## src/rtl/guess_pkg.sv

```systemverilog
// Shared definitions for the game sequencer slice: state encoding, field
// widths and a saturating score increment.
// No ports.
package guess_pkg;

  localparam int SCORE_W = 4;
  localparam int LIVES_W = 3;
  localparam int LEVEL_W = 2;
  localparam int HOLD_W  = 8;

  localparam logic [SCORE_W-1:0] SCORE_MAX = '1;

  typedef enum logic [2:0] {
    ST_IDLE      = 3'd0,
    ST_CLEAR     = 3'd1,
    ST_PLAY      = 3'd2,
    ST_SHOW_WIN  = 3'd3,
    ST_SHOW_LOSE = 3'd4,
    ST_OVER      = 3'd5
  } game_state_e;

  function automatic logic [SCORE_W-1:0] sat_inc(input logic [SCORE_W-1:0] v);
    return (v == SCORE_MAX) ? v : v + SCORE_W'(1);
  endfunction

endpackage

```

## src/rtl/game_sequencer_if.sv

```systemverilog
// Signal bundle between the game sequencer and its surroundings
// (start button, timebase, guess FSM and score display).
//   start_tick, tick_in, win, lose : into the sequencer
//   fsm_clear, fsm_en              : control to the guess FSM
//   wins, losses, lives, level,
//   game_over                      : score/status out of the sequencer
// Modports: slave = sequencer side, master = stimulus/consumer side.
interface game_sequencer_if;
  import guess_pkg::*;

  logic                 start_tick;
  logic                 tick_in;
  logic                 win;
  logic                 lose;
  logic                 fsm_clear;
  logic                 fsm_en;
  logic [SCORE_W-1:0]   wins;
  logic [SCORE_W-1:0]   losses;
  logic [LIVES_W-1:0]   lives;
  logic [LEVEL_W-1:0]   level;
  logic                 game_over;

  modport slave (
    input  start_tick, tick_in, win, lose,
    output fsm_clear, fsm_en, wins, losses, lives, level, game_over
  );

  modport master (
    output start_tick, tick_in, win, lose,
    input  fsm_clear, fsm_en, wins, losses, lives, level, game_over
  );

endinterface

```

## src/rtl/tick_divider.sv

```systemverilog
// Divides the tick_in pulse stream: tick_out fires on the tick_in that finds
// the counter equal to ratio, after which the counter restarts at 0, so one
// tick_out is produced every (ratio+1) tick_in pulses.
//   clk, rst  : clock, async active-high reset
//   tick_in   : pulse to be divided (already gated by the caller)
//   ratio     : terminal count
//   clear     : synchronous counter clear, suppresses tick_out
//   tick_out  : combinational divided pulse
module tick_divider
  import guess_pkg::*;
(
  input  logic               clk,
  input  logic               rst,
  input  logic               tick_in,
  input  logic [LEVEL_W-1:0] ratio,
  input  logic               clear,
  output logic               tick_out
);

  logic [LEVEL_W-1:0] div_q;
  logic [LEVEL_W-1:0] div_d;

  assign tick_out = tick_in && !clear && (div_q == ratio);

  always_comb begin
    div_d = div_q;
    if (clear || tick_out) begin
      div_d = '0;
    end else if (tick_in) begin
      div_d = div_q + LEVEL_W'(1);
    end
  end

  always_ff @(posedge clk or posedge rst) begin
    if (rst) begin
      div_q <= '0;
    end else begin
      div_q <= div_d;
    end
  end

endmodule

```

## src/rtl/game_sequencer.sv

```systemverilog
// Round/score sequencer wrapped around a guess FSM. Restarts the guess FSM,
// paces it with a level-dependent step enable, keeps score, and holds each
// round result on screen for SHOW_TICKS timebase pulses.
//   clk, rst : clock, async active-high reset
//   bus      : game_sequencer_if.slave (start_tick, tick_in, win, lose in;
//              fsm_clear, fsm_en, wins, losses, lives, level, game_over out)
//
// state        | meaning
// -------------+--------------------------------------------------
// ST_IDLE      | after reset, waiting for start_tick
// ST_CLEAR     | one-cycle restart of the guess FSM
// ST_PLAY      | round in progress, fsm_en paced by the divider
// ST_SHOW_WIN  | holding a won round result
// ST_SHOW_LOSE | holding a lost round result
// ST_OVER      | no lives left, waiting for start_tick
module game_sequencer
  import guess_pkg::*;
#(
  parameter int LIVES      = 3,
  parameter int SHOW_TICKS = 8,
  parameter int MAX_LEVEL  = 3
) (
  input  logic             clk,
  input  logic             rst,
  game_sequencer_if.slave  bus
);

  localparam logic [LIVES_W-1:0] LIVES_INIT = LIVES_W'(LIVES);
  localparam logic [LEVEL_W-1:0] LEVEL_TOP  = LEVEL_W'(MAX_LEVEL);
  localparam logic [HOLD_W-1:0]  HOLD_LAST  = HOLD_W'(SHOW_TICKS - 1);

  game_state_e        state_q, state_d;
  logic [SCORE_W-1:0] wins_q, wins_d;
  logic [SCORE_W-1:0] losses_q, losses_d;
  logic [LIVES_W-1:0] lives_q, lives_d;
  logic [LEVEL_W-1:0] level_q, level_d;
  logic [HOLD_W-1:0]  hold_q, hold_d;
  logic               fsm_clear_q, fsm_clear_d;
  logic               fsm_en_q, fsm_en_d;
  logic               game_over_q, game_over_d;

  logic               play_tick;
  logic               div_clear;
  logic               div_tick;
  logic [LEVEL_W-1:0] div_ratio;

  // Divider only sees timebase pulses while a round is running; higher
  // levels shorten the ratio so the guess FSM steps faster.
  assign play_tick = bus.tick_in && (state_q == ST_PLAY);
  assign div_clear = (state_q == ST_CLEAR);
  assign div_ratio = LEVEL_TOP - level_q;

  tick_divider u_tick_divider (
    .clk      (clk),
    .rst      (rst),
    .tick_in  (play_tick),
    .ratio    (div_ratio),
    .clear    (div_clear),
    .tick_out (div_tick)
  );

  always_comb begin
    state_d     = state_q;
    wins_d      = wins_q;
    losses_d    = losses_q;
    lives_d     = lives_q;
    level_d     = level_q;
    hold_d      = hold_q;
    fsm_en_d    = 1'b0;

    case (state_q)
      ST_IDLE: begin
        if (bus.start_tick) begin
          state_d = ST_CLEAR;
        end
      end

      ST_CLEAR: begin
        hold_d  = '0;
        state_d = ST_PLAY;
      end

      ST_PLAY: begin
        // win has priority; a simultaneous lose is dropped
        if (bus.win) begin
          wins_d  = sat_inc(wins_q);
          level_d = (level_q == LEVEL_TOP) ? level_q : level_q + LEVEL_W'(1);
          hold_d  = HOLD_LAST;
          state_d = ST_SHOW_WIN;
        end else if (bus.lose) begin
          losses_d = sat_inc(losses_q);
          lives_d  = (lives_q == '0) ? lives_q : lives_q - LIVES_W'(1);
          hold_d   = HOLD_LAST;
          state_d  = ST_SHOW_LOSE;
        end else begin
          fsm_en_d = div_tick;
        end
      end

      ST_SHOW_WIN, ST_SHOW_LOSE: begin
        // hold is a down-counter loaded on entry; terminal count 0 on a tick exits
        if (bus.tick_in) begin
          if (hold_q == '0) begin
            if (state_q == ST_SHOW_WIN || lives_q != '0) begin
              state_d = ST_CLEAR;
            end else begin
              state_d = ST_OVER;
            end
          end else begin
            hold_d = hold_q - HOLD_W'(1);
          end
        end
      end

      ST_OVER: begin
        if (bus.start_tick) begin
          wins_d   = '0;
          losses_d = '0;
          lives_d  = LIVES_INIT;
          level_d  = '0;
          state_d  = ST_CLEAR;
        end
      end

      default: begin
        state_d = ST_IDLE;
      end
    endcase

    // Registered outputs reflect the state being entered.
    fsm_clear_d = (state_d == ST_CLEAR);
    game_over_d = (state_d == ST_OVER);
  end

  always_ff @(posedge clk or posedge rst) begin
    if (rst) begin
      state_q     <= ST_IDLE;
      wins_q      <= '0;
      losses_q    <= '0;
      lives_q     <= LIVES_INIT;
      level_q     <= '0;
      hold_q      <= '0;
      fsm_clear_q <= 1'b0;
      fsm_en_q    <= 1'b0;
      game_over_q <= 1'b0;
    end else begin
      state_q     <= state_d;
      wins_q      <= wins_d;
      losses_q    <= losses_d;
      lives_q     <= lives_d;
      level_q     <= level_d;
      hold_q      <= hold_d;
      fsm_clear_q <= fsm_clear_d;
      fsm_en_q    <= fsm_en_d;
      game_over_q <= game_over_d;
    end
  end

  assign bus.fsm_clear = fsm_clear_q;
  assign bus.fsm_en    = fsm_en_q;
  assign bus.wins      = wins_q;
  assign bus.losses    = losses_q;
  assign bus.lives     = lives_q;
  assign bus.level     = level_q;
  assign bus.game_over = game_over_q;

endmodule
```

## src/flat_wrapper.sv

```systemverilog
// flat-port wrapper written by rule: the top's interface ports become plain ports
module game_sequencer_flat import guess_pkg::*;
#(
  parameter int LIVES      = 3,
  parameter int SHOW_TICKS = 8,
  parameter int MAX_LEVEL  = 3
)
  (clk, rst, bus_start_tick, bus_tick_in, bus_win, bus_lose, bus_fsm_clear, bus_fsm_en, bus_wins, bus_losses, bus_lives, bus_level, bus_game_over);
  game_sequencer_if bus_i ();
  input  logic clk;
  input  logic rst;
  input wire logic [$bits(bus_i.start_tick)-1:0] bus_start_tick;
  input wire logic [$bits(bus_i.tick_in)-1:0] bus_tick_in;
  input wire logic [$bits(bus_i.win)-1:0] bus_win;
  input wire logic [$bits(bus_i.lose)-1:0] bus_lose;
  output wire logic [$bits(bus_i.fsm_clear)-1:0] bus_fsm_clear;
  output wire logic [$bits(bus_i.fsm_en)-1:0] bus_fsm_en;
  output wire logic [$bits(bus_i.wins)-1:0] bus_wins;
  output wire logic [$bits(bus_i.losses)-1:0] bus_losses;
  output wire logic [$bits(bus_i.lives)-1:0] bus_lives;
  output wire logic [$bits(bus_i.level)-1:0] bus_level;
  output wire logic [$bits(bus_i.game_over)-1:0] bus_game_over;
  assign bus_i.start_tick = bus_start_tick;
  assign bus_i.tick_in = bus_tick_in;
  assign bus_i.win = bus_win;
  assign bus_i.lose = bus_lose;
  assign bus_fsm_clear = bus_i.fsm_clear;
  assign bus_fsm_en = bus_i.fsm_en;
  assign bus_wins = bus_i.wins;
  assign bus_losses = bus_i.losses;
  assign bus_lives = bus_i.lives;
  assign bus_level = bus_i.level;
  assign bus_game_over = bus_i.game_over;
  game_sequencer #(.LIVES(LIVES), .SHOW_TICKS(SHOW_TICKS), .MAX_LEVEL(MAX_LEVEL)) u_core (.clk(clk), .rst(rst), .bus(bus_i));
endmodule
```

## config.mk

```make
export PLATFORM = ihp-sg13g2
export DESIGN_NAME = game_sequencer_flat
export DESIGN_NICKNAME = d
export VERILOG_FILES = /design/src/rtl/guess_pkg.sv /design/src/rtl/game_sequencer_if.sv /design/src/rtl/tick_divider.sv /design/src/rtl/game_sequencer.sv /design/src/flat_wrapper.sv
export SDC_FILE = /design/constraint.sdc
export NUM_CORES = 1
export LEC_CHECK = 0
export BUFFER_PORTS_ARGS = -buffer_cell sg13g2_buf_2
export CAP_MARGIN = 40
export CORE_ASPECT_RATIO = 0.7
export CORE_MARGIN = 22
export CORE_UTILIZATION = 50
export CTS_CLUSTER_DIAMETER = 150
export CTS_CLUSTER_SIZE = 8
export DETAILED_ROUTE_END_ITERATION = 6
export PLACE_DENSITY = 0.78
export RECOVER_POWER = 50
export SETUP_SLACK_MARGIN = 0.2
export SLEW_MARGIN = 20
export SYNTH_ARGS = -nofsm -noshare
export SYNTH_HDL_FRONTEND = slang
export SYNTH_SLANG_ARGS = --single-unit
```

## constraint.sdc

```tcl
create_clock -name clk -period 2.42 [get_ports clk]
set_input_delay 0 -clock clk [delete_from_list [all_inputs] [get_ports clk]]
set_output_delay 0 -clock clk [all_outputs]
set_load 0.03 [all_outputs]
```

==> flow_summary_export.csv, run 1 <==
group,metric,value,unit
drt,dr.pass1.iters,4,
synth,ys_seq_elements,29,
timing,finalHoldViolations,0,
setup_path,worstReg2RegStart,"u_core.state_q[2]",
timing,tightest_slew,0.406,ns
placed_design,io_buffers,21,
timing,maxSlewViolCount,0,
placed_design,dp_cells,232,
synth,yosys.area.top_type,"dfrbpq_1",
synth,post-synth-top-count-cell,"dfrbpq_1",
setup_path,required,2.53,ns
floorplanning,die_w,140,um
setup_path,worst_r2r_endpoint,"u_core.hold_q[4]",
timing,drv_fanout,0,
synth,synth_commonest_cells,"dfrbpq_1, a21oi_1, inv_1, nor3_1, nor2_1",
placed_design,dpl.hpwl,4510,um
clocking,cts_tree,"done",
floorplanning,taps,0,
outcome,status,"completed",
setup_path,end_kind,"flop",
synth,synth_top_area_share,44.4,%
global_routing,track_usage,5.57,%
setup_path,reg2reg_slack,1.0,ns
setup_path,crit_family,"compound AO/OA/AOI/OAI gates",
setup_path,cp_data_arrival_time,1.53,ns
timing,grt_setup_unrepaired,"false",
setup_path,start_kind,"flop",
power,vdd_drop_max,2.01,mV
floorplanning,initial_core_util,52.1,%
layout,syn_to_final_growth,10.3,%
clocking,clock_sink_count,29,
synth,netlist_area,3200,um^2
hold_path,whs_path_depth,3,
clocking,clock_path_buffers,2,
hold_path,hold_end,"u_core.bus.fsm_en",
job,max_cap_violations,0,
timing,setup_viol_count_final,0,
timing,min_period,1.42,ns
layout,drive_gt1_share,10.7,%
global_routing,grt_pass1_wl,9680,um
clocking,clkLatencyLatePin,0.22,ns
drt,viasPerCell,6.54,
setup_path,path_buf_inv,3,
setup_path,reg2reg_depth,7,
clocking,cts_hold_buf,0,
layout,final_area,3530,um^2
setup_path,path_cells,"buf_1, buf_1, buf_1, nor2b_1, a221oi_1, a21o_1, a21o_1",
synth,ys_types,29,
floorplanning,core-area,6140,um^2
setup_path,crit_path_frequent_cell,"buf_1",
layout,layout.nets,249,
global_routing,grt_pass1_vias,1672,
timing,fin_skew,0.00419,ns
global_routing,grt-ovfl-total,0,
clocking,htree_num_levels,3,
power,pwr_density_cell,542,nW/um^2
drt,wl_per_cell,24.5,um
layout,utilization,57.5,%
drt,vias,1596,
synth,ys_seq_area_share,44.4,%
floorplanning,fp-row-count,17,
global_routing,antenna_found_initial,0,
synth,yosys_warnings,1,
placed_design,place_congestion,0.502,
synth,postSynthCellCount,209,
clocking,clk_pin_slew_worst_paths,0.04,ns
setup_path,cpPeakStageDelay,0.26,ns
hold_path,min_from,"bus_lose",
clocking,postCtsSetupRepairBufs,0,
layout,diodes,0,
floorplanning,dieArea,15500,um^2
synth,synth_top_flop_cell,"dfrbpq_1",
floorplanning,die_y,111,um
setup_path,cp_max_fo,8,
placed_design,post-place-ws,1.02,ns
setup_path,critPathKind,"flop to flop",
setup_path,crit_slowest_cell,"a221oi_1",
power,p_leak,175,nW
timing,maxSlewHeadroom,83.8,%
clocking,cts_resized,0,
drt,postRouteAntennaNets,0,
timing,fmax,703,MHz
global_routing,grt_max_degree,9,
timing,fin_ws,0.997,ns
clocking,cts_buffers,9,
timing,period_share,58.8,%
clocking,cts-root-buf,"buf_4",
layout,final_cells,244,
hold_path,hold_path_class,"input pin to flop",
drt,drc,0,
placed_design,post_dp_cell_area,3400,um^2
synth,yosys-top-cells-area,"dfrbpq_1, a21oi_1, nor3_1, a221oi_1, a21o_1",
synth,syn_area_per_cell,15.3,um^2
floorplanning,pin_count,22,
drt,wl,5970,um
timing,setup-tns-final,0,ns
drt,drt-initial-drc-count,86,
synth,synth_nets,215,
[layout make-up]
cell class / instances / area [um^2]
Clock buffer: 9 / 131
Clock inverter: 3 / 16.3
Fill cell: 365 / 2610
Inverter: 17 / 92.5
Multi-Input combinational cell: 150 / 1580
Sequential cell: 29 / 1420
Timing Repair Buffer: 36 / 285
[registers in the layout (all words and copies together), names as in the netlist, 2 cells and up]
| signal | cells |
|---|---|
| u_core.hold_q | 8 |
| u_core.bus.losses | 4 |
| u_core.bus.wins | 4 |
| u_core.bus.lives | 3 |
| u_core.state_q | 3 |
| u_core.bus.level | 2 |
| u_core.u_tick_divider.div_q | 2 |
[how the worst max path moves through the flow]
stage	from	endpoint	depth (start not counted)
after floorplan	u_core.hold_q[2]	u_core.bus.fsm_clear	4
after global placement	u_core.state_q[2]	u_core.hold_q[4]	7
after detailed placement	u_core.state_q[2]	u_core.hold_q[4]	7
after CTS	u_core.state_q[2]	u_core.hold_q[4]	7
after global routing	u_core.state_q[2]	u_core.hold_q[4]	7
final	u_core.state_q[2]	u_core.hold_q[4]	7
[tightest hold or removal path, stage by stage]
cell and delay (ns):
buf_2 0.06, or2_1 0.10, nor2b_1 0.04
[cells by family after synthesis]
kind of cell / count (synthesis) / synth area share, %
DFF: 29 / 44.4
AOI/OAI and AO/OA: 53 / 17.8
buffers and inverters: 30 / 6.12
xor gates and xnor gates: 3 / 1.36
muxes: 4 / 2.27
and+or+nand+nor: 90 / 28.1
[where the power goes]
| part | internal, mW | switching (mW) |
|---|---|---|
| combinational | 0.271 | 0.421 |
| sequential | 0.859 | 0.106 |
| clock | 0.139 | 0.115 |
| total | 1.27 | 0.643 |
[layer usage]
| metal | vias to the layer above | routed length (um) | global-route usage [%] |
|---|---|---|---|
| Metal3 | 16 | 2950 | 9.88 |
| Metal1 | 850 | - | - |
| Metal4 | 0 | 48 | 0 |
| Metal2 | 730 | 2970 | 12.7 |
| Metal5 | - | 0 | 0 |
[cell usage in the layout, fill, tap and decap left out, drive strengths merged, types with 8 or more instances in the layout]
cell type   n
nor4        9
a21oi      17
buf        45
o21ai      12
nor3       16
inv        20
a221oi      8
dfrbpq     29
nor2b      11
nor2       14
a21o        9
[per-stage QoR]
| step | hold slack [ns] | power, mW |
|---|---|---|
| after floorplan | 0.135 | 1.47 |
| after global placement | 0.255 | 1.65 |
| after CTS | 0.0182 | 1.93 |
| after global routing | 0.0140 | 2.03 |
| final | 0.0181 | 1.91 |
| after detailed placement | 0.254 | 1.67 |
Power figures use the tool's default switching activity.
==> run 2: changes to the inputs <==
==> constraint.sdc (replaced) <==
create_clock -name clk -period 1.36 [get_ports clk]
set_input_delay 0 -clock clk [delete_from_list [all_inputs] [get_ports clk]]
set_output_delay 0 -clock clk [all_outputs]
set_load 0.03 [all_outputs]
==> run 2 against run 1 <==
Effect of this change:
- sequential share of layout area shrank 1.6 points
- maximum frequency grew 28%
- critical path depth shrank 2
- clock power rose by 80%
- largest cell class unchanged
==> flow_summary_export.csv, run 2 (synthesis gave the netlist of run 1 again) <==
group,metric,value,unit
power,power_switching,1.19,mW
floorplanning,die_y,111,um
drt,wl_metal3,3100,um
layout,drive_gt1_share,13.7,%
setup_path,worstReg2RegStart,"u_core.state_q[0]",
clocking,cts_tree,"done",
placed_design,dpl.hpwl,4590,um
power,clkPwrFrac,13.2,%
clocking,clk_pin_slew_worst_paths,0.04,ns
global_routing,grt_pass1_wl,9840,um
timing,hold_ws,0.0145,ns
timing,grt_setup_unrepaired,"true",
layout,layout_commonest_cell,"buf_1",
layout,syn_to_final_growth,15.1,%
power,swShare,34.0,%
setup_path,cpPeakStageDelay,0.27,ns
floorplanning,core-area,6140,um^2
setup_path,cp_data_arrival_time,1.22,ns
layout,fill_cells,338,
hold_path,whs_path_depth,3,
drt,drt-initial-drc-count,149,
power,seq_power_share,49.8,%
drt,viasPerCell,6.58,
clocking,cts-root-buf,"buf_4",
clocking,clock_sink_count,29,
setup_path,start_kind,"flop",
layout,multiInputGateArea,1590,um^2
setup_path,critPathKind,"flop to flop",
hold_path,hold_end,"u_core.bus.fsm_en",
setup_path,crit_slowest_cell,"dfrbpq_1",
timing,period_share,81.7,%
placed_design,io_buffers,21,
drt,postRouteAntennaNets,0,
drt,metal4_length,210,um
job,max_cap_violations,0,
power,vdd_drop_max,5.42,mV
timing,fmax,900,MHz
setup_path,reg2reg_depth,5,
global_routing,antenna_found_initial,0,
power,combPwrFrac,37.0,%
layout,layout.nets,267,
timing,min_period,1.11,ns
drt,drt-metal2-wl,2910,um
setup_path,reg2reg_slack,0.25,ns
timing,fin_skew,0.00373,ns
power,intPower,2.30,mW
setup_path,worst_r2r_endpoint,"u_core.hold_q[6]",
drt,wl_per_cell,23.8,um
setup_path,crit_path_frequent_cell,"a21o_1",
timing,setup-tns-final,0,ns
setup_path,cp_max_fo,8,
power,pwr_density_cell,946,nW/um^2
power,p_leak,171,nW
global_routing,grt_pass1_vias,1706,
clocking,clock_path_buffers,2,
timing,tightest_slew,0.259,ns
global_routing,track_usage,5.71,%
timing,maxSlewViolCount,0,
global_routing,grt_max_degree,9,
drt,dr.pass1.iters,4,
floorplanning,dieArea,15500,um^2
global_routing,grt-ovfl-total,0,
layout,regMostFlops,"u_core.hold_q",
clocking,cts_buffers,9,
placed_design,place_congestion,0.501,
floorplanning,initial_core_util,52.1,%
timing,setup_viol_count_final,0,
timing,maxSlewHeadroom,89.7,%
clocking,clkLatencyLatePin,0.22,ns
hold_path,hold_path_class,"input pin to flop",
hold_path,min_from,"bus_lose",
floorplanning,pin_count,22,
setup_path,end_kind,"flop",
layout,layout.area.seq,1420,um^2
clocking,cts_hold_buf,0,
setup_path,required,1.47,ns
floorplanning,die_w,140,um
timing,drv_fanout,0,
clocking,htree_num_levels,3,
drt,vias,1723,
layout,diodes,0,
outcome,status,"completed",
drt,wl,6220,um
timing,finalHoldViolations,0,
setup_path,path_cells,"buf_1, and2_1, mux2_1, a21o_1, a21o_1",
layout,mostFrequentLayoutCells,"buf_1, dfrbpq_1, inv_1",
floorplanning,fp-row-count,17,
layout,largest_register_ffs,8,
floorplanning,taps,0,
drt,drc,0,
[run 2: worst max path at each step]
| stage | depth (start not counted) | to | slack, ns | from |
|---|---|---|---|---|
| 2_1_floorplan | 4 | u_core.bus.fsm_clear | 0.30 | u_core.hold_q[2] |
| 5_1_grt | 5 | u_core.bus.fsm_clear | 0.17 | u_core.hold_q[2] |
| 3_5_place_dp | 4 | u_core.bus.fsm_clear | 0.16 | u_core.hold_q[2] |
| 3_3_place_gp | 4 | u_core.bus.fsm_clear | 0.20 | u_core.hold_q[2] |
| 4_1_cts | 5 | u_core.hold_q[2] | 0.20 | u_core.state_q[2] |
| 6_report | 5 | u_core.hold_q[6] | 0.25 | u_core.state_q[0] |
[run 2: repair_timing]
item,CTS,global route
endpoints found under the setup margin,3,20
resized for setup,0,6
setup buffers,6,8
pin swaps,2,3
hold endpoints to repair,0,0
[run 2: cell type report]
cell class	count	area share (%)
clock buffer	9	3.55
clock inverter	3	0.443
inverter	17	2.56
multi-input combinational	150	43.1
sequential	29	38.6
timing repair buffer	54	11.7
[run 2: stage by stage]
stage / power [mW] / instance area, um^2 / std cells / worst slack [ns] / util, %
floorplan: 2.61 / 3200 / 209 / 0.300 / -
global placement: 2.96 / 3430 / 236 / 0.202 / 55.8
detailed placement: 2.99 / 3430 / 236 / 0.156 / 55.8
CTS: 3.47 / 3620 / 254 / 0.205 / 59.0
global route: 3.67 / 3680 / 262 / 0.173 / 60.0
finish: 3.48 / 3680 / 262 / 0.249 / 60.0
[run 2: power groups by stage]
stage               Sequential [mW]  Combinational, mW  Clock (mW)
floorplan                      1.82              0.799           0
global placement               1.74               1.22           0
detailed placement             1.74               1.24           0
CTS                            1.73               1.27       0.475
global route                   1.76               1.41       0.505
finish                         1.74               1.29       0.460
[run 2: critical path, delay by kind of cell, from the launching register on]
kind	cells	cell delay (ns)
flops	1	0.27
compound gates	2	0.24
buf+inv	1	0.18
mux	1	0.17
simple gates	1	0.14
[run 2: metal layers]
metal / track usage (%) / share of wire (%) / vias up
Metal4: 0.244 / 3.4 / 0
Metal3: 10.1 / 50 / 45
Metal5: 0 / 0 / -
Metal2: 12.8 / 47 / 786
Metal1: - / - / 892
